This design was run with modified .lib files in place of the original ASAP7 PDK's. Gate delays, capacitances and power were changed (see the excerpt below), so these are not the results of the original ASAP7. The PDK's .lef, .gds and wire RC files are unchanged.

`src/rtl/dbg_run_ctrl_if.sv`:
```
// Run/halt handshake bundle between the debug module, the run controller and the core.
// master drives debugger commands and core status; slave is the controller.
interface dbg_run_ctrl_if;
    logic dm_haltreq;
    logic dm_resumereq;
    logic dm_step;
    logic dm_err_clr;
    logic core_dbg_mode;
    logic core_halt_req;
    logic core_resume_req;
    logic core_step;
    logic dm_halted;
    logic dm_running;
    logic dm_resumeack;
    logic dm_tmo_err;

    modport master (
        output dm_haltreq, dm_resumereq, dm_step, dm_err_clr, core_dbg_mode,
        input  core_halt_req, core_resume_req, core_step,
        input  dm_halted, dm_running, dm_resumeack, dm_tmo_err
    );

    modport slave (
        input  dm_haltreq, dm_resumereq, dm_step, dm_err_clr, core_dbg_mode,
        output core_halt_req, core_resume_req, core_step,
        output dm_halted, dm_running, dm_resumeack, dm_tmo_err
    );
endinterface

```
`src/rtl/dbg_run_ctrl.sv`:
```
// Debug-module side run/halt controller: drives halt/resume/step requests to the core
// and reports halted/running/resumeack plus a sticky handshake-timeout flag.
module dbg_run_ctrl #(
    parameter int TMO_W   = 8,
    parameter int TMO_CYC = 200
) (
    input  logic           cpu_clk,
    input  logic           cpu_rstn,
    dbg_run_ctrl_if.slave  bus
);

    typedef enum logic [2:0] {
        RUNNING     = 3'd0,
        HALT_PEND   = 3'd1,
        HALTED      = 3'd2,
        RESUME_PEND = 3'd3,
        STEP_RUN    = 3'd4
    } state_e;

    localparam logic [TMO_W-1:0] TMO_LAST = TMO_W'(TMO_CYC - 1);
    localparam logic [TMO_W-1:0] TMO_SAT  = TMO_W'(TMO_CYC);

    state_e           state_q;
    logic [TMO_W-1:0] tmo_cnt_q;
    logic [TMO_W-1:0] tmo_cnt_d;
    logic             core_halt_req_q;
    logic             core_resume_req_q;
    logic             core_step_q;
    logic             dm_halted_q;
    logic             dm_running_q;
    logic             dm_resumeack_q;
    logic             dm_tmo_err_q;
    logic             pend;
    logic             tmo_hit;

    assign pend = (state_q == HALT_PEND) || (state_q == RESUME_PEND);

    // Counter parks one past the trip point so the set event fires once and a
    // later clear is not immediately overridden while the request is still stuck.
    always_comb begin
        tmo_cnt_d = '0;
        if (pend) tmo_cnt_d = (tmo_cnt_q == TMO_SAT) ? tmo_cnt_q : tmo_cnt_q + 1'b1;
    end

    assign tmo_hit = pend && (tmo_cnt_q == TMO_LAST);

    always_ff @(posedge cpu_clk or negedge cpu_rstn) begin
        if (!cpu_rstn) begin
            state_q           <= RUNNING;
            tmo_cnt_q         <= '0;
            core_halt_req_q   <= 1'b0;
            core_resume_req_q <= 1'b0;
            core_step_q       <= 1'b0;
            dm_halted_q       <= 1'b0;
            dm_running_q      <= 1'b1;
            dm_resumeack_q    <= 1'b0;
            dm_tmo_err_q      <= 1'b0;
        end else begin
            core_resume_req_q <= 1'b0;
            tmo_cnt_q         <= tmo_cnt_d;

            if (tmo_hit)            dm_tmo_err_q <= 1'b1;
            else if (bus.dm_err_clr) dm_tmo_err_q <= 1'b0;

            case (state_q)
                RUNNING: begin
                    if (bus.core_dbg_mode) begin
                        state_q      <= HALTED;
                        tmo_cnt_q    <= '0;
                        dm_halted_q  <= 1'b1;
                        dm_running_q <= 1'b0;
                    end else if (bus.dm_haltreq) begin
                        state_q         <= HALT_PEND;
                        tmo_cnt_q       <= '0;
                        core_halt_req_q <= 1'b1;
                    end
                end

                HALT_PEND: begin
                    if (bus.core_dbg_mode) begin
                        state_q         <= HALTED;
                        tmo_cnt_q       <= '0;
                        core_halt_req_q <= 1'b0;
                        dm_halted_q     <= 1'b1;
                        dm_running_q    <= 1'b0;
                    end else if (!bus.dm_haltreq) begin
                        state_q         <= RUNNING;
                        tmo_cnt_q       <= '0;
                        core_halt_req_q <= 1'b0;
                    end
                end

                HALTED: begin
                    // A pending halt request outranks a resume.
                    if (bus.dm_resumereq && !bus.dm_haltreq) begin
                        state_q           <= RESUME_PEND;
                        tmo_cnt_q         <= '0;
                        dm_resumeack_q    <= 1'b0;
                        core_step_q       <= bus.dm_step;
                        core_resume_req_q <= 1'b1;
                    end
                end

                RESUME_PEND: begin
                    if (!bus.core_dbg_mode) begin
                        state_q        <= core_step_q ? STEP_RUN : RUNNING;
                        tmo_cnt_q      <= '0;
                        dm_resumeack_q <= 1'b1;
                        dm_halted_q    <= 1'b0;
                        dm_running_q   <= 1'b1;
                    end
                end

                STEP_RUN: begin
                    // haltreq is deliberately ignored here; the step re-halts on its own.
                    if (bus.core_dbg_mode) begin
                        state_q      <= HALTED;
                        tmo_cnt_q    <= '0;
                        core_step_q  <= 1'b0;
                        dm_halted_q  <= 1'b1;
                        dm_running_q <= 1'b0;
                    end
                end

                default: begin
                    state_q         <= RUNNING;
                    tmo_cnt_q       <= '0;
                    core_halt_req_q <= 1'b0;
                    core_step_q     <= 1'b0;
                    dm_halted_q     <= 1'b0;
                    dm_running_q    <= 1'b1;
                end
            endcase
        end
    end

    assign bus.core_halt_req   = core_halt_req_q;
    assign bus.core_resume_req = core_resume_req_q;
    assign bus.core_step       = core_step_q;
    assign bus.dm_halted       = dm_halted_q;
    assign bus.dm_running      = dm_running_q;
    assign bus.dm_resumeack    = dm_resumeack_q;
    assign bus.dm_tmo_err      = dm_tmo_err_q;

endmodule
```
`src/flat_wrapper.sv`:
```
// flat-port wrapper written by rule: the top's interface ports become plain ports
module dbg_run_ctrl_flat 
#(
    parameter int TMO_W   = 8,
    parameter int TMO_CYC = 200
)
  (cpu_clk, cpu_rstn, bus_dm_haltreq, bus_dm_resumereq, bus_dm_step, bus_dm_err_clr, bus_core_dbg_mode, bus_core_halt_req, bus_core_resume_req, bus_core_step, bus_dm_halted, bus_dm_running, bus_dm_resumeack, bus_dm_tmo_err);
  dbg_run_ctrl_if bus_i ();
  input  logic cpu_clk;
  input  logic cpu_rstn;
  input wire logic [$bits(bus_i.dm_haltreq)-1:0] bus_dm_haltreq;
  input wire logic [$bits(bus_i.dm_resumereq)-1:0] bus_dm_resumereq;
  input wire logic [$bits(bus_i.dm_step)-1:0] bus_dm_step;
  input wire logic [$bits(bus_i.dm_err_clr)-1:0] bus_dm_err_clr;
  input wire logic [$bits(bus_i.core_dbg_mode)-1:0] bus_core_dbg_mode;
  output wire logic [$bits(bus_i.core_halt_req)-1:0] bus_core_halt_req;
  output wire logic [$bits(bus_i.core_resume_req)-1:0] bus_core_resume_req;
  output wire logic [$bits(bus_i.core_step)-1:0] bus_core_step;
  output wire logic [$bits(bus_i.dm_halted)-1:0] bus_dm_halted;
  output wire logic [$bits(bus_i.dm_running)-1:0] bus_dm_running;
  output wire logic [$bits(bus_i.dm_resumeack)-1:0] bus_dm_resumeack;
  output wire logic [$bits(bus_i.dm_tmo_err)-1:0] bus_dm_tmo_err;
  assign bus_i.dm_haltreq = bus_dm_haltreq;
  assign bus_i.dm_resumereq = bus_dm_resumereq;
  assign bus_i.dm_step = bus_dm_step;
  assign bus_i.dm_err_clr = bus_dm_err_clr;
  assign bus_i.core_dbg_mode = bus_core_dbg_mode;
  assign bus_core_halt_req = bus_i.core_halt_req;
  assign bus_core_resume_req = bus_i.core_resume_req;
  assign bus_core_step = bus_i.core_step;
  assign bus_dm_halted = bus_i.dm_halted;
  assign bus_dm_running = bus_i.dm_running;
  assign bus_dm_resumeack = bus_i.dm_resumeack;
  assign bus_dm_tmo_err = bus_i.dm_tmo_err;
  dbg_run_ctrl #(.TMO_W(TMO_W), .TMO_CYC(TMO_CYC)) u_core (.cpu_clk(cpu_clk), .cpu_rstn(cpu_rstn), .bus(bus_i));
endmodule
```
`config.mk`:
```
export PLATFORM = asap7
export DESIGN_NAME = dbg_run_ctrl_flat
export DESIGN_NICKNAME = d
export VERILOG_FILES = /design/src/rtl/dbg_run_ctrl_if.sv /design/src/rtl/dbg_run_ctrl.sv /design/src/flat_wrapper.sv
export SDC_FILE = /design/constraint.sdc
export NUM_CORES = 1
export LEC_CHECK = 0
export BUFFER_PORTS_ARGS = -buffer_cell BUFx2_ASAP7_75t_R
export CAP_MARGIN = 15
export CORE_MARGIN = 1
export CORE_UTILIZATION = 55
export CORNER = TC
export CTS_CLUSTER_DIAMETER = 8
export DETAILED_ROUTE_END_ITERATION = 16
export GPL_ROUTABILITY_DRIVEN = 1
export PLACE_DENSITY = 0.83
export SYNTH_ARGS = -nofsm -noshare
export SYNTH_HDL_FRONTEND = slang
export SYNTH_SLANG_ARGS = --single-unit
export TC_NLDM_LIB_FILES = /design/modified/asap7sc7p5t_AO_RVT_TT_nldm_211120.lib /design/modified/asap7sc7p5t_INVBUF_RVT_TT_nldm_220122.lib /design/modified/asap7sc7p5t_OA_RVT_TT_nldm_211120.lib /design/modified/asap7sc7p5t_SIMPLE_RVT_TT_nldm_211120.lib /design/modified/asap7sc7p5t_SEQ_RVT_TT_nldm_220123.lib
```
`constraint.sdc`:
```
# times in ps, capacitances in fF
create_clock -name cpu_clk -period 240 [get_ports cpu_clk]
set_clock_uncertainty 20 [all_clocks]
set_input_delay 72 -clock cpu_clk [delete_from_list [all_inputs] [get_ports cpu_clk]]
set_output_delay 72 -clock cpu_clk [all_outputs]
set_load 5 [all_outputs]
```
`asap7_excerpts/config.mk`:
```
# Some lines of asap7/config.mk
# A value set with ?= is a default, which the design's own settings replace.
export DONT_USE_CELLS          = *x1p*_ASAP7* *xp*_ASAP7*
export DONT_USE_CELLS          += SDF* ICG*
export PLACE_DENSITY ?= 0.60
export MIN_ROUTING_LAYER       ?= M2
export MIN_CLK_ROUTING_LAYER   ?= M4
export MAX_ROUTING_LAYER       ?= M7
```
`asap7_excerpts/tech.lef`:
```
# Some lines of asap7/lef/asap7_tech_1x_201209.lef
LAYER M1
  TYPE ROUTING ;
  DIRECTION VERTICAL ;
  PITCH 0.036 ;
  WIDTH 0.018 ;
END M1
LAYER M2
  TYPE ROUTING ;
  DIRECTION HORIZONTAL ;
  WIDTH 0.018 ;
  PITCH 0.045 0.036 ;
END M2
LAYER M3
  TYPE ROUTING ;
  DIRECTION VERTICAL ;
  PITCH 0.036 ;
  WIDTH 0.018 ;
END M3
LAYER M4
  TYPE ROUTING ;
  DIRECTION HORIZONTAL ;
  PITCH 0.048 ;
  WIDTH 0.024 ;
END M4
LAYER M5
  TYPE ROUTING ;
  DIRECTION VERTICAL ;
  PITCH 0.048 ;
  WIDTH 0.024 ;
END M5
LAYER M6
  TYPE ROUTING ;
  DIRECTION HORIZONTAL ;
  PITCH 0.064 ;
  WIDTH 0.032 ;
END M6
LAYER M7
  TYPE ROUTING ;
  DIRECTION VERTICAL ;
  PITCH 0.064 ;
  WIDTH 0.032 ;
  TYPE ROUTING ;
  DIRECTION VERTICAL ;
END M7
# Some lines of asap7/lef/asap7sc7p5t_28_R_1x_220121a.lef
SITE asap7sc7p5t
  CLASS CORE ;
  SIZE 0.054 BY 0.270 ;
END asap7sc7p5t
```
`asap7_excerpts/setRC.tcl`:
```
# Some lines of asap7/setRC.tcl
# Resistance in kohm and capacitance in fF, per um of wire. Final timing uses extracted values instead.
set_layer_rc -layer M2 -resistance 4.62311E-02 -capacitance 1.84542E-01
set_layer_rc -layer M3 -resistance 3.63251E-02 -capacitance 1.53955E-01
set_layer_rc -layer M4 -resistance 2.03083E-02 -capacitance 1.89434E-01
set_layer_rc -layer M5 -resistance 1.93005E-02 -capacitance 1.71593E-01
set_layer_rc -layer M6 -resistance 1.18619E-02 -capacitance 1.76146E-01
set_layer_rc -layer M7 -resistance 1.25311E-02 -capacitance 1.47030E-01
set_wire_rc -signal -resistance 3.23151E-02 -capacitance 1.73323E-01
set_wire_rc -clock -resistance 5.13971E-02 -capacitance 1.44549E-01
```
`asap7_excerpts/modified/cells.lib`:
```
/* modified .lib (not the original values) */
/* An excerpt, not the whole library; the values are the modified ones that the flow read. Cells:
   for some kinds of gate, the type with the most instances after synthesis of run 1. Some cells of
   the worst setup path after synthesis of run 1 are included. Some of that path's arcs have their
   delay table, with only the index points near the path's slews and loads. The other tables are
   samples, cut to their first index points. All files have the units and conditions of the first.
   Other cells, attributes and tables are omitted. */
/* /design/modified/asap7sc7p5t_AO_RVT_TT_nldm_211120.lib (modified) */
library (asap7sc7p5t_AO_RVT_TT_nldm_211120) {
  delay_model : table_lookup;
  capacitive_load_unit (1,ff);
  leakage_power_unit : "1pW";
  time_unit : "1ps";
  voltage_unit : "1V";
  input_threshold_pct_fall : 50;
  input_threshold_pct_rise : 50;
  nom_voltage : 0.7;
  output_threshold_pct_fall : 50;
  output_threshold_pct_rise : 50;
  slew_lower_threshold_pct_fall : 10;
  slew_lower_threshold_pct_rise : 10;
  slew_upper_threshold_pct_fall : 90;
  slew_upper_threshold_pct_rise : 90;
  lu_table_template (delay_template_7x7_x1) {
    variable_1 : input_net_transition;
    variable_2 : total_output_net_capacitance;
  }
  cell (AO21x1_ASAP7_75t_R) {
    area : 0.08748;
    leakage_power () {
      value : 133.466;
    }
    pin (Y) {
      direction : output;
      function : "(A1 * A2) + (B)";
      timing () {
        related_pin : "A1";
        timing_sense : positive_unate;
        timing_type : combinational;
        cell_rise (delay_template_7x7_x1) {
          index_1 ("5, 10, 20");
          index_2 ("0.72, 1.44");
          values ( \
            "11.4434, 13.6894", \
            "12.2038, 14.4487", \
            "13.6005, 15.8478" \
          );
        }
      }
    }
    pin (A1) {
      direction : input;
      capacitance : 0.633868;
      rise_capacitance : 0.633868;
      fall_capacitance : 0.624126;
    }
    pin (A2) {
      direction : input;
      capacitance : 0.649823;
      rise_capacitance : 0.649823;
      fall_capacitance : 0.649355;
    }
    pin (B) {
      direction : input;
      capacitance : 0.65064;
      rise_capacitance : 0.643541;
      fall_capacitance : 0.65064;
    }
  }
}
/* /design/modified/asap7sc7p5t_INVBUF_RVT_TT_nldm_220122.lib (modified) */
library (asap7sc7p5t_INVBUF_RVT_TT_nldm_211120) {
  lu_table_template (delay_template_7x7_x1) {
    variable_1 : input_net_transition;
    variable_2 : total_output_net_capacitance;
  }
  power_lut_template (power_template_7x7_x1) {
    variable_1 : input_transition_time;
    variable_2 : total_output_net_capacitance;
  }
  cell (BUFx6f_ASAP7_75t_R) {
    area : 0.1458;
    leakage_power () {
      value : 597.537;
    }
    pin (Y) {
      direction : output;
      function : "A";
      timing () {
        related_pin : "A";
        timing_sense : positive_unate;
        timing_type : combinational;
        cell_rise (delay_template_7x7_x1) {
          index_1 ("10, 20");
          index_2 ("5.76, 11.52, 23.04");
          values ( \
            "14.6924, 18.0141, 24.2124", \
            "17.2631, 20.571, 26.7638" \
          );
        }
      }
    }
    pin (A) {
      direction : input;
      capacitance : 1.47953;
      rise_capacitance : 1.47808;
      fall_capacitance : 1.47953;
    }
  }
  cell (INVx1_ASAP7_75t_R) {
    area : 0.04374;
    leakage_power () {
      value : 118.177;
    }
    pin (Y) {
      direction : output;
      function : "!A";
      internal_power () {
        related_pin : "A";
        rise_power (power_template_7x7_x1) {
          index_1 ("5, 10, 20");
          index_2 ("0.72, 1.44, 2.88");
          values ( \
            "0.128871, 0.132242, 0.13452", \
            "0.123211, 0.126392, 0.127366", \
            "0.121227, 0.123238, 0.127235" \
          );
        }
      }
    }
    pin (A) {
      direction : input;
      capacitance : 0.681921;
      rise_capacitance : 0.681921;
      fall_capacitance : 0.681612;
    }
  }
  cell (INVx5_ASAP7_75t_R) {
    area : 0.10206;
    pin (Y) {
      direction : output;
      function : "!A";
      timing () {
        related_pin : "A";
        timing_sense : negative_unate;
        timing_type : combinational;
        cell_rise (delay_template_7x7_x1) {
          index_1 ("5, 10, 20, 40");
          index_2 ("2.88, 5.76");
          values ( \
            "4.19312, 5.83339", \
            "5.42535, 7.10721", \
            "7.17324, 9.40622", \
            "9.56526, 12.706" \
          );
        }
      }
    }
    pin (A) {
      direction : input;
      capacitance : 3.19824;
      rise_capacitance : 3.19765;
      fall_capacitance : 3.19824;
    }
  }
}
/* /design/modified/asap7sc7p5t_OA_RVT_TT_nldm_211120.lib (modified) */
library (asap7sc7p5t_OA_RVT_TT_nldm_211120) {
  lu_table_template (delay_template_7x7_x1) {
    variable_1 : input_net_transition;
    variable_2 : total_output_net_capacitance;
  }
  cell (OA211x2_ASAP7_75t_R) {
    area : 0.11664;
    leakage_power () {
      value : 307.385;
    }
    pin (Y) {
      direction : output;
      function : "(A1 * B * C) + (A2 * B * C)";
      timing () {
        related_pin : "A1";
        timing_sense : positive_unate;
        timing_type : combinational;
        cell_rise (delay_template_7x7_x1) {
          index_1 ("5, 10, 20");
          index_2 ("1.44, 2.88, 5.76");
          values ( \
            "19.2764, 22.3442, 27.4661", \
            "20.3089, 23.3804, 28.4963", \
            "22.5767, 25.6372, 30.738" \
          );
        }
      }
    }
    pin (A1) {
      direction : input;
      capacitance : 0.605234;
      rise_capacitance : 0.599073;
      fall_capacitance : 0.605234;
    }
    pin (A2) {
      direction : input;
      capacitance : 0.640966;
      rise_capacitance : 0.640647;
      fall_capacitance : 0.640966;
    }
    pin (B) {
      direction : input;
      capacitance : 0.488327;
      rise_capacitance : 0.488327;
      fall_capacitance : 0.480561;
    }
    pin (C) {
      direction : input;
      capacitance : 0.501523;
      rise_capacitance : 0.501523;
      fall_capacitance : 0.490861;
    }
  }
}
/* /design/modified/asap7sc7p5t_SIMPLE_RVT_TT_nldm_211120.lib (modified) */
library (asap7sc7p5t_SIMPLE_RVT_TT_nldm_211120) {
  lu_table_template (delay_template_7x7_x1) {
    variable_1 : input_net_transition;
    variable_2 : total_output_net_capacitance;
  }
  power_lut_template (power_template_7x7_x1) {
    variable_1 : input_transition_time;
    variable_2 : total_output_net_capacitance;
  }
  cell (AND3x1_ASAP7_75t_R) {
    area : 0.08748;
    leakage_power () {
      value : 148.117;
    }
    pin (Y) {
      direction : output;
      function : "(A * B * C)";
      timing () {
        related_pin : "B";
        timing_sense : positive_unate;
        timing_type : combinational;
        cell_rise (delay_template_7x7_x1) {
          index_1 ("5, 10, 20");
          index_2 ("0.72, 1.44, 2.88");
          values ( \
            "23.1869, 26.9732, 33.5051", \
            "24.3411, 28.1176, 34.6347", \
            "26.6255, 30.3804, 36.8883" \
          );
        }
      }
      internal_power () {
        related_pin : "C";
        rise_power (power_template_7x7_x1) {
          index_1 ("5, 10, 20");
          index_2 ("0.72, 1.44, 2.88");
          values ( \
            "0.0999958, 0.104358, 0.109046", \
            "0.0967075, 0.10087, 0.105586", \
            "0.0918598, 0.095636, 0.0979788" \
          );
        }
      }
    }
    pin (A) {
      direction : input;
      capacitance : 0.748989;
      rise_capacitance : 0.74816;
      fall_capacitance : 0.748989;
    }
    pin (B) {
      direction : input;
      capacitance : 0.702329;
      rise_capacitance : 0.702329;
      fall_capacitance : 0.687198;
    }
    pin (C) {
      direction : input;
      capacitance : 0.701408;
      rise_capacitance : 0.701408;
      fall_capacitance : 0.684882;
    }
  }
  cell (NAND2x1_ASAP7_75t_R) {
    area : 0.08748;
    leakage_power () {
      value : 150.539;
    }
    pin (Y) {
      direction : output;
      function : "(!A) + (!B)";
      timing () {
        related_pin : "A";
        timing_sense : negative_unate;
        timing_type : combinational;
        cell_rise (delay_template_7x7_x1) {
          index_1 ("5, 10");
          index_2 ("0.72, 1.44");
          values ( \
            "5.49986, 7.07089", \
            "6.40902, 8.03162" \
          );
        }
      }
    }
    pin (A) {
      direction : input;
      capacitance : 1.22783;
      rise_capacitance : 1.22783;
      fall_capacitance : 1.18292;
    }
    pin (B) {
      direction : input;
      capacitance : 1.22801;
      rise_capacitance : 1.22617;
      fall_capacitance : 1.22801;
    }
  }
  cell (OR3x1_ASAP7_75t_R) {
    area : 0.08748;
    leakage_power () {
      value : 200.537;
    }
    pin (Y) {
      direction : output;
      function : "(A) + (B) + (C)";
      timing () {
        related_pin : "A";
        timing_sense : positive_unate;
        timing_type : combinational;
        cell_rise (delay_template_7x7_x1) {
          index_1 ("5, 10, 20");
          index_2 ("0.72, 1.44");
          values ( \
            "10.3777, 12.7647", \
            "11.6847, 14.0672", \
            "13.9272, 16.3155" \
          );
        }
      }
    }
    pin (A) {
      direction : input;
      capacitance : 0.585594;
      rise_capacitance : 0.585594;
      fall_capacitance : 0.583518;
    }
    pin (B) {
      direction : input;
      capacitance : 0.547531;
      rise_capacitance : 0.536326;
      fall_capacitance : 0.547531;
    }
    pin (C) {
      direction : input;
      capacitance : 0.547815;
      rise_capacitance : 0.535563;
      fall_capacitance : 0.547815;
    }
  }
  cell (TIEHIx1_ASAP7_75t_R) {
    area : 0.04374;
    leakage_power () {
      value : 1.43801;
    }
    pin (H) {
      direction : output;
      function : "1";
    }
  }
  cell (XOR2x2_ASAP7_75t_R) {
    area : 0.16038;
    leakage_power () {
      value : 469.018;
    }
    pin (Y) {
      direction : output;
      function : "(A * !B) + (!A * B)";
      timing () {
        related_pin : "A";
        timing_sense : positive_unate;
        timing_type : combinational;
        when : "!B";
        cell_rise (delay_template_7x7_x1) {
          index_1 ("5, 10");
          index_2 ("1.44, 2.88, 5.76");
          values ( \
            "13.4384, 15.7175, 19.6235", \
            "14.1422, 16.4197, 20.3257" \
          );
        }
      }
    }
    pin (A) {
      direction : input;
      capacitance : 1.02213;
      rise_capacitance : 0.931453;
      fall_capacitance : 1.02213;
    }
    pin (B) {
      direction : input;
      capacitance : 1.07895;
      rise_capacitance : 1.07895;
      fall_capacitance : 1.07041;
    }
  }
}
/* /design/modified/asap7sc7p5t_SEQ_RVT_TT_nldm_220123.lib (modified) */
library (asap7sc7p5t_SEQ_RVT_TT_nldm_220123) {
  lu_table_template (delay_template_7x7) {
    variable_1 : input_net_transition;
    variable_2 : total_output_net_capacitance;
  }
  power_lut_template (passive_power_template_7x1) {
    variable_1 : input_transition_time;
  }
  cell (DFFASRHQNx1_ASAP7_75t_R) {
    area : 0.37908;
    leakage_power () {
      value : 657.905;
    }
    pin (QN) {
      direction : output;
      function : "IQN";
      timing () {
        related_pin : "CLK";
        timing_sense : non_unate;
        timing_type : rising_edge;
        cell_rise (delay_template_7x7) {
          index_1 ("5, 10");
          index_2 ("0.72, 1.44, 2.88");
          values ( \
            "41.0288, 45.1781, 52.0013", \
            "42.4086, 46.5565, 53.3843" \
          );
        }
      }
    }
    pin (CLK) {
      direction : input;
      capacitance : 0.430496;
      rise_capacitance : 0.430496;
      fall_capacitance : 0.428819;
      internal_power () {
        when : "(!D * !RESETN * !SETN * !QN)";
        rise_power (passive_power_template_7x1) {
          index_1 ("5, 10, 20");
          values ( \
            "0.259004, 0.256185, 0.251451" \
          );
        }
      }
    }
    pin (D) {
      direction : input;
      capacitance : 0.522361;
      rise_capacitance : 0.522361;
      fall_capacitance : 0.519642;
    }
    pin (RESETN) {
      direction : input;
      capacitance : 0.688005;
      rise_capacitance : 0.688005;
      fall_capacitance : 0.685711;
    }
    pin (SETN) {
      direction : input;
      capacitance : 1.00389;
      rise_capacitance : 1.00183;
      fall_capacitance : 1.00389;
    }
    ff (IQN,IQNN) {
      clear : "!SETN";
      clocked_on : "CLK";
      next_state : "!D";
      preset : "!RESETN";
    }
  }
}
```
Results with the modified .lib:
# [Cells and area after synthesis of run 1, for the excerpt's cell types]
[synth_cell_usage] lib_cell="DFFASRHQNx1" count=18 area_um2=6.823
[synth_cell_usage] lib_cell="INVx1" count=18 area_um2=0.787
[synth_cell_usage] lib_cell="AND3x1" count=8 area_um2=0.700
[synth_cell_usage] lib_cell="AO21x1" count=5 area_um2=0.437
[synth_cell_usage] lib_cell="OA211x2" count=4 area_um2=0.467
[synth_cell_usage] lib_cell="NAND2x1" count=4 area_um2=0.350
[synth_cell_usage] lib_cell="OR3x1" count=4 area_um2=0.350
[synth_cell_usage] lib_cell="XOR2x2" count=2 area_um2=0.321
[synth_cell_usage] lib_cell="BUFx6f" count=2 area_um2=0.292
[synth_cell_usage] lib_cell="INVx5" count=1 area_um2=0.102
[synth_cell_usage] lib_cell="TIEHIx1" count=1 area_um2=0.044
[synth_cell_usage] lib_cell="types not in the excerpt (13)" count=26 area_um2=2.945
[synth_cell_usage] lib_cell="total" count=93 area_um2=13.618

# [Slew, load and delay along the worst setup path after synthesis of run 1]
# Ideal clock, no wire load.
[synth_path_start] kind="input -> register" port_arrival_ps=72.0
[synth_arcs] lib_cell="BUFx6f" pins="A->Y" edge_in_out="fall->fall" input_slew_ps=0.0 load_cap_fF=8.50 arc_delay_ps=14.1 out_arrival_ps=86.1
[synth_arcs] lib_cell="INVx5" pins="A->Y" edge_in_out="fall->rise" input_slew_ps=11.2 load_cap_fF=2.58 arc_delay_ps=5.4 out_arrival_ps=91.5
[synth_arcs] lib_cell="AND3x1" pins="B->Y" edge_in_out="rise->rise" input_slew_ps=5.6 load_cap_fF=0.60 arc_delay_ps=22.7 out_arrival_ps=114.2
[synth_arcs] lib_cell="OA211x2" pins="A1->Y" edge_in_out="rise->rise" input_slew_ps=12.9 load_cap_fF=1.48 arc_delay_ps=21.1 out_arrival_ps=135.3
[synth_arcs] lib_cell="BUFx6f" pins="A->Y" edge_in_out="rise->rise" input_slew_ps=10.8 load_cap_fF=6.37 arc_delay_ps=15.2 out_arrival_ps=150.5
[synth_arcs] lib_cell="AND4x2" pins="A->Y" edge_in_out="rise->rise" input_slew_ps=10.6 load_cap_fF=0.52 arc_delay_ps=31.2 out_arrival_ps=181.7
[synth_capture] arrival_ps=181.7 required_time_ps=202.7 path_slack_ps=20.9

Results with the modified .lib:
==> run metrics, run 1 <==
status=completed; crit path launch=u_core.bus.core_halt_req; total power=0.319 mW; clk sinks=18; # resized after CTS=0; Post-Route WL=220 um; critical path arrival=121 ps; Peak supply drop=0.0110 V; die height=6.98 um; Sequential Area=6.82 um2; Crit path required time=148 ps; wl on M2=78 um; most frequent cells in the layout=INVx1 (18), DFFASRHQNx1 (18), TIEHIx1 (18), BUFx2 (16), AND3x1 (8); Synth cell types=24; switching part of the total=40.8%; layout filler cell count=119; Final Cycle Share=88.7%; area of the multi-input gates=5.50 um2; Post-CTS Setup Inserts=0; Clock power frac=11.8%; Comb pwr share=53.1%; WL M4=20 um; CTS tree=done; area grow syn2layout=22.3%; Final GP Congestion=0.478; hold buffers post-CTS=0; clock tree buffer depth=2; slew margin rel.=81.9%; crit path max fanout=2; grt ovf=0; I/O Pins=14; Detailed Routing Iterations Pass 1=2; DRC viols=0; cell count after synthesis=93; Core ar.=23.9 um2; DPL Wire Length=169 um; First DRT Iteration DRCs=17; Worst-path clk slew=22 ps; ANT nets after route=0; final hold viol count=0; Max-Cap Viols=0; Power Dens Cells=19100 nW/um2; routed wl M3=113 um; Die Area=48.7 um2; leakage power=19.5 nW; Startpoint Class=flip-flop; wire per inst=1.34 um; register share of total power=35.2%; sequential cell area fraction in the yosys report=50.1%; worst hold slack=20.5 ps; largest net degree at the start of global routing=19; r2r startpoint=u_core.state_q[1]; Nets=137; clock root buffer=BUFx2; total number of H-tree levels=1; syn_area_per_cell=0.146 um2; Internal Power=0.189 mW; vias in the first global route=922; uppermost layer routed=M5; Initial Utilization=57.0%; Die Wd=6.98 um; RSZ-0062 raised after global routing=false; number of diodes=0; Placement Rows=18; Syn. warnings=1; routed via count=940; all-layer global routing usage=5.96%; Worst Tran Pin Value=57.9 ps; final setup vio count=0; Setup Crit Path Kind=reg -> out; Setup crit end kind=output pin; R2R Setup Slk=30 ps; global-route wire length before repair=375 um; worst hold-check path type=in -> async; share of cells above drive strength 1=29.7%; Yosys reg bits=18; synthesized cell area=13.6 um2; min cycle time layout=213 ps; Final Slew Violations=0; worst-skew pair later-pin latency=34 ps; setup_tns=0 ps; number of vias per cell=5.73; CTS Buf Count=3; input/output buffers=13; Switch Pwr=0.130 mW; fmax=4700 MHz; R2R depth=5
[power groups by stage]
stage,Combinational (mW),Clock (mW),Sequential (mW)
2_1_floorplan,0.134,0,0.117
3_3_place_gp,0.168,0,0.114
3_5_place_dp,0.169,0,0.114
4_1_cts,0.169,0.0386,0.112
5_1_grt,0.176,0.0407,0.114
6_report,0.169,0.0376,0.112
[sequential cells by signal (all words and copies together) (netlist names)]
name                        cells
u_core.bus.core_resume_req      1
u_core.bus.dm_resumeack         1
u_core.bus.core_step            1
u_core.bus.dm_tmo_err           1
u_core.bus.dm_running           1
u_core.bus.core_halt_req        1
u_core.tmo_cnt_q                8
u_core.state_q                  3
u_core.bus.dm_halted            1
[synth_stat cells]
cell type	number	area, um2
BUFx2	1	0.0729
AND4x1	3	0.306
OA21x2	2	0.204
OA211x2	4	0.467
AND4x2	2	0.233
AND2x2	4	0.350
OAI21x1	3	0.350
XOR2x2	2	0.321
AND3x1	8	0.700
AO221x2	1	0.160
AO21x1	5	0.437
INVx5	1	0.102
TIEHIx1	1	0.0437
NAND2x1	4	0.350
INVx1	18	0.787
AND2x4	1	0.146
DFFASRHQNx1	18	6.82
AOI22x1	1	0.146
OR3x1	4	0.350
OR4x1	3	0.306
AO22x1	2	0.262
BUFx6f	2	0.292
AO32x1	2	0.233
XNOR2x1	1	0.175
[cell families (layout without fill, tap and decap cells)]
group | Yosys count | count (layout) | synth area share (%)
compound gates | 20 | 20 | 16.6
buf+inv | 22 | 40 | 9.21
other cells | 1 | 18 | 0.321
simple gates | 29 | 29 | 20.1
xor+xnor | 3 | 3 | 3.64
flops | 18 | 18 | 50.1
[worst max-delay path, stage by stage, from the launching register on]
cell	delay [ps]
DFFASRHQNx1	54
INVx1	11
BUFx2	21
[routing by layer]
layer	vias up	global-route usage, %
M4	12	1.96
M7	-	0
M1	367	-
M5	0	2.52
M6	0	0
M3	59	12.2
M2	502	12.5
[stage by stage]
step                      setup WS (ps)  instances  area (um2)  util [%]
after floorplan                    20.9        110        14.4         -
after global placement             11.5        161        16.4      68.8
after detailed placement           9.21        161        16.4      68.8
after CTS                          25.6        164        16.7      69.7
after global routing               21.8        164        16.7      69.7
final                              27.1        164        16.7      69.7
[final timing paths]
kind,end
worst max-delay path,bus_core_halt_req
worst min-delay path,u_core.tmo_cnt_q[5]
worst max register to register,u_core.tmo_cnt_q[2]
worst min register to register,u_core.bus.dm_resumeack
max in group asynchronous,u_core.bus.dm_running
min in group cpu_clk,u_core.bus.dm_resumeack
[area by class of cell]
class	instances	share of cell area, %
multi-input combinational	52	33.0
timing repair buffer	18	8.32
clock buffer	3	1.31
tap	36	6.30
tie	18	4.73
inverter	19	5.34
sequential	18	41.0
Power figures use the tool's default switching activity.
==> inputs of run 2 (changes only) <==
Clock period 240 ps to 260 ps, I/O delays scaled along.
Results with the modified .lib:
==> run 2 against run 1 <==
Non-clock buffer count shrank 5. Hold slack gained 5.2 ps. Sequential share of layout area grew 1.1 points. Register-to-register slack gained 8 ps. Final cell count shrank 3.0%. Combinational power shrank 17%. Largest power group unchanged.
==> run metrics, run 2 (same netlist as run 1, synthesis figures left out) <==
status=completed (unchanged); Post-CTS Setup Inserts=0 (unchanged); Die Wd=6.98 um (unchanged); Peak supply drop=0.0108 V (was 0.0110 V); setup_tns=0 ps (unchanged); Power Dens Cells=17600 nW/um2 (was 19100 nW/um2); Placement Rows=18 (unchanged); Detailed Routing Iterations Pass 1=3 (was 2); leakage power=18.3 nW (was 19.5 nW); fmax=4500 MHz; worst-skew pair later-pin latency=34 ps (about the same); # resized after CTS=0 (unchanged); DPL Wire Length=165 um (was 169 um); hold path start=u_core.bus.dm_resumeack; slew margin rel.=76.2% (was 81.9%); Final Cycle Share=85.5%; CTS tree=done (unchanged); area grow syn2layout=19.1% (was 22.3%); input/output buffers=13 (unchanged); die height=6.98 um (unchanged); Nets=132 (was 137); number of vias per cell=5.65 (was 5.73); Post-Route WL=218 um (was 220 um); crit path max fanout=9 (was 2); total number of H-tree levels=1 (unchanged); DRC viols=0 (unchanged); min cycle time layout=222 ps; I/O Pins=14 (unchanged); share of cells above drive strength 1=26.8% (was 29.7%); hold buffers post-CTS=0 (unchanged); clock root buffer=BUFx2 (unchanged); Final Slew Violations=0 (unchanged); global-route wire length before repair=388 um (was 375 um); max reg flops=8 (unchanged); Non-Filler Instances=159 (was 164); grt ovf=0 (unchanged); clock tree buffer depth=2 (unchanged); routed via count=899 (was 940); final hold viol count=0 (unchanged); r2r startpoint=u_core.state_q[1] (unchanged); CTS Buf Count=3 (unchanged); First DRT Iteration DRCs=6 (was 17); Biggest register=u_core.tmo_cnt_q (unchanged); critical path arrival=222 ps (was 121 ps); biggest regs=u_core.tmo_cnt_q: 8 flops, u_core.state_q: 3 flops (unchanged); Die Area=48.7 um2 (unchanged); clk sinks=18 (unchanged); RSZ-0062 raised after global routing=false (unchanged); Worst Tran Pin Value=76.3 ps (was 57.9 ps); largest net degree at the start of global routing=19 (unchanged); Setup Crit Path Kind=reg -> reg (was reg -> out); final setup vio count=0 (unchanged); Setup crit end kind=flip-flop (was output pin); ANT nets after route=0 (unchanged); post-layout util=67.9% (was 69.7%); Placed Cells=156 (was 161); crit path launch=u_core.state_q[1] (was u_core.bus.core_halt_req); Final GP Congestion=0.477 (was 0.478); Crit path required time=260 ps (was 148 ps); most frequent cells in the layout=INVx1 (18), DFFASRHQNx1 (18), TIEHIx1 (18), BUFx2 (16), AND3x1 (8) (unchanged); Core ar.=23.9 um2 (unchanged); all-layer global routing usage=6.11% (was 5.96%); vias in the first global route=907 (was 922); Worst-path clk slew=21 ps (was 22 ps); worst hold-check path type=reg -> reg (was in -> async); number of diodes=0 (unchanged); total power=0.285 mW (was 0.319 mW); Startpoint Class=flip-flop (unchanged); Initial Utilization=57.0% (unchanged); wire per inst=1.37 um (was 1.34 um); Max-Cap Viols=0 (unchanged)
-- run 2: cell count changes in the layout (fill, tap and decap cells not counted), sizes merged --
cell	change
BUF	-5
-- run 2: layout make-up --
| type | instances | area, um2 |
|---|---|---|
| clock buffer | 3 | 0.219 |
| timing repair buffer | 13 | 0.948 |
| tap | 36 | 1.05 |
| tie | 18 | 0.787 |
| multi-input combinational | 52 | 5.50 |
| fill | 142 | 7.67 |
| inverter | 19 | 0.889 |
| sequential | 18 | 6.82 |
-- run 2: per-stage QoR --
stage	setup slack, ps	cell area [um2]	hold slack (ps)
floorplan	34.9	14.4	23.9
global placement	19.7	16.0	25.2
detailed placement	18.4	16.0	26.9
CTS	38.6	16.2	26.1
global route	31.4	16.2	27.1
finish	37.8	16.2	25.7
-- run 2: worst max-delay path: stages (launching register included) --
cell and delay (ps):
DFFASRHQNx1 71, INVx1 24, AND2x2 24, OA211x2 30, AND4x2 37
-- run 2: power by group --
part / switching, mW / leakage [nW] / internal (mW)
sequential: 0.0241 / 6.40 / 0.0872
combinational: 0.0713 / 11.6 / 0.0686
clock: 0.0223 / 0.299 / 0.0119
total: 0.118 / 18.3 / 0.168
-- run 2: worst paths after layout --
kind	end	slack (ps)	cells after the start
max in group asynchronous	u_core.bus.dm_running	161	1
min in group asynchronous	u_core.tmo_cnt_q[4]	26	1
setup reg to reg	u_core.tmo_cnt_q[2]	38	4
setup / recovery	u_core.tmo_cnt_q[2]	38	4
hold / removal	u_core.bus.dm_resumeack	26	1
hold reg to reg	u_core.bus.dm_resumeack	26	1
-- run 2: routing by layer --
metal	track usage [%]	wire, um	up-vias	share of wire, %
M2	13.7	87	485	40
M3	11.6	104	45	48
M7	0	0	-	0
M1	-	-	357	-
M4	1.87	16	12	7.3
M6	0	0	0	0
M5	3.04	10	0	4.6
==> inputs of run 3 (changes only) <==
--- a/config.mk
+++ b/config.mk
@@ -7,3 +7,2 @@
 export LEC_CHECK = 0
-export BUFFER_PORTS_ARGS = -buffer_cell BUFx2_ASAP7_75t_R
 export CAP_MARGIN = 15
@@ -14,4 +13,5 @@
 export DETAILED_ROUTE_END_ITERATION = 16
+export DONT_BUFFER_PORTS = 1
 export GPL_ROUTABILITY_DRIVEN = 1
-export PLACE_DENSITY = 0.83
+export PLACE_DENSITY = 0.78
 export SYNTH_ARGS = -nofsm -noshare
==> constraint.sdc (replaced) <==
# times in ps, capacitances in fF
create_clock -name cpu_clk -period 260 [get_ports cpu_clk]
set_clock_uncertainty 20 [all_clocks]
set_input_delay 13 -clock cpu_clk [delete_from_list [all_inputs] [get_ports cpu_clk]]
set_output_delay 13 -clock cpu_clk [all_outputs]
set_load 5 [all_outputs]
Results with the modified .lib:
==> run 3 against run 2 <==
Critical path depth is the same. Critical endpoint is now u_core.tmo_cnt_q[5]. Fmax fell by 0.63%. Worst setup slack got worse by 1.4 ps. Power grew 4.4%. Via count up 16%. Die area is the same. Design area increased by 6.2%.
==> run metrics, run 3 (same netlist as run 1, synthesis figures left out) <==
Initial Utilization=57.0% (unchanged); register share of total power=36.5% (was 39.0%); CTS Buf Count=3 (unchanged); Startpoint Class=flip-flop (unchanged); total number of H-tree levels=1 (unchanged); ANT nets after route=0 (unchanged); Worst R2R End=u_core.tmo_cnt_q[5] (was u_core.tmo_cnt_q[2]); Power Dens Cells=17300 nW/um2 (was 17600 nW/um2); Top Family by Delay on Critical Path=flip-flops (unchanged); worst hold-check path type=in -> reg (was reg -> reg); Final Cycle Share=86.0% (was 85.5%); Post-CTS Setup Inserts=0 (unchanged); Setup crit end kind=flip-flop (unchanged); worst slack, placed=42.8 ps (was 18.4 ps); Final Slew Violations=0 (unchanged); # resized after CTS=0 (unchanged); final setup vio count=0 (unchanged); Buffers & Inverters on Critical Path=1 (unchanged); input/output buffers=0 (was 13); CTS tree=done (unchanged); Biggest register=u_core.tmo_cnt_q (unchanged); clock tree buffer depth=2 (unchanged); Switch Pwr=0.121 mW (was 0.118 mW); clk sinks=18 (unchanged); min cycle time layout=224 ps (was 222 ps); Core ar.=23.9 um2 (unchanged); leakage power=20.0 nW (was 18.3 nW); R2R depth=4 (unchanged); Crit path required time=260 ps (about the same); largest net degree at the start of global routing=19 (unchanged); setup ws final=36.4 ps (was 37.8 ps); RSZ-0062 raised after global routing=false (unchanged); I/O Pins=14 (unchanged); fmax=4470 MHz (was 4500 MHz); Peak supply drop=0.00995 V (was 0.0108 V); Placement Cell Area=15.1 um2 (was 16.0 um2); post-layout util=72.1% (was 67.9%); setup_tns=0 ps (unchanged); global-route wire length before repair=413 um (was 388 um); layout filler cell count=116 (was 142); hold buffers post-CTS=24 (was 0); switching part of the total=40.6% (was 41.2%); wire per inst=1.42 um (was 1.37 um); Die Area=48.7 um2 (unchanged); Max-Cap Viols=0 (unchanged); Placed Cells=144 (was 156); Worst Tran Pin Value=75.4 ps (was 76.3 ps); Final Cell Area=17.2 um2 (was 16.2 um2); clock root buffer=BUFx2 (unchanged); all-layer global routing usage=6.63% (was 6.11%); DPL Wire Length=161 um (was 165 um); worst-skew pair later-pin latency=35 ps (was 34 ps); DRC viols=0 (unchanged); most frequent cells in the layout=BUFx2 (27), INVx1 (18), DFFASRHQNx1 (18), TIEHIx1 (18), AND3x1 (8) (was INVx1 (18), DFFASRHQNx1 (18), TIEHIx1 (18), BUFx2 (16), AND3x1 (8)); biggest regs=u_core.tmo_cnt_q: 8 flops, u_core.state_q: 3 flops (unchanged); Nets=144 (was 132); Detailed Routing Iterations Pass 1=4 (was 3); number of diodes=0 (unchanged); Non-Filler Instances=172 (was 159); Comb pwr share=48.8% (was 49.0%); First DRT Iteration DRCs=28 (was 6); crit path max fanout=9 (unchanged); Internal Power=0.177 mW (was 0.168 mW); Setup Crit Path Kind=reg -> reg (unchanged); hold path start=bus_core_dbg_mode (was u_core.bus.dm_resumeack); die height=6.98 um (unchanged); slowest CP cell=DFFASRHQNx1 (unchanged); vias in the first global route=935 (was 907); critical path arrival=224 ps (was 222 ps); area grow syn2layout=26.4% (was 19.1%); grt ovf=0 (unchanged); Die Wd=6.98 um (unchanged); worst hold stages=4 (was 1); slew margin rel.=76.4% (was 76.2%); critical path cell sequence=INVx1, AND2x2, OA211x2, AND4x2 (unchanged); Final GP Congestion=0.472 (was 0.477); max reg flops=8 (unchanged); CP max stage delay=72 ps (was 71 ps); r2r startpoint=u_core.state_q[1] (unchanged); Placement Rows=18 (unchanged); routed via count=1045 (was 899); Post-Route WL=245 um (was 218 um); status=completed (unchanged); R2R Setup Slk=36 ps (was 38 ps); number of vias per cell=6.08 (was 5.65); most common cell after layout, fill and taps aside=BUFx2; final hold viol count=0 (unchanged); Worst-path clk slew=22 ps (was 21 ps); Worst Hold End=u_core.bus.dm_resumeack (unchanged); share of cells above drive strength 1=33.8% (was 26.8%); Clock power frac=14.7% (was 12.0%)
run 3: cell count changes in the layout (fill, tap and decap cells not counted):
| cell | change |
|---|---|
| BUFx2 | +11 |
| BUFx3 | +1 |
| BUFx5 | +1 |
run 3: routing by layer:
layer  track usage [%]  wire length [um]  part of all wire [%]  vias to the layer above
M7                   0                 0                     0                        -
M6                   0                 0                     0                        0
M5                2.87                11                   4.5                        0
M4                1.96                28                    11                       13
M3                13.2               122                    50                       91
M2                14.5                83                    34                      559
M1                   -                 -                     -                      382
run 3: per-stage QoR:
step | total power, mW | hold WS (ps)
2_1_floorplan | 0.232 | -28.3
5_1_grt | 0.309 | 1.34
6_report | 0.298 | 2.30
4_1_cts | 0.298 | 0.564
3_3_place_gp | 0.237 | -26.6
3_5_place_dp | 0.238 | -26.9
run 3: worst max-delay path by stage:
stage	slack (ps)	start	cells past startpoint	end
after floorplan	49	u_core.state_q[1]	5	u_core.tmo_cnt_q[2]
after global placement	45	u_core.state_q[1]	4	u_core.tmo_cnt_q[5]
after detailed placement	43	u_core.state_q[1]	4	u_core.tmo_cnt_q[2]
after CTS	40	u_core.state_q[1]	4	u_core.tmo_cnt_q[5]
after global routing	31	u_core.state_q[1]	4	u_core.tmo_cnt_q[5]
final	36	u_core.state_q[1]	4	u_core.tmo_cnt_q[5]
run 3: final cells by class:
type	instances	area, um2	area share [%]
Multi-Input combinational cell	52	5.50	31.9
Inverter	19	0.889	5.17
Timing Repair Buffer	25	1.84	10.7
Tie cell	18	0.787	4.57
Sequential cell	18	6.82	39.6
Clock buffer	4	0.335	1.95
Tap cell	36	1.05	6.10
run 3: worst reg2reg max path, stage delays in order (launching register included):
cell and delay (ps):
DFFASRHQNx1 72, INVx1 25, AND2x2 24, OA211x2 30
AND4x2 39
run 3: power groups by stage:
stage / clock network, mW / registers [mW] / logic (mW)
after CTS: 0.0447 / 0.108 / 0.145
after detailed placement: 0 / 0.110 / 0.128
after global routing: 0.0468 / 0.110 / 0.151
after global placement: 0 / 0.110 / 0.127
after floorplan: 0 / 0.108 / 0.123
final: 0.0438 / 0.109 / 0.145
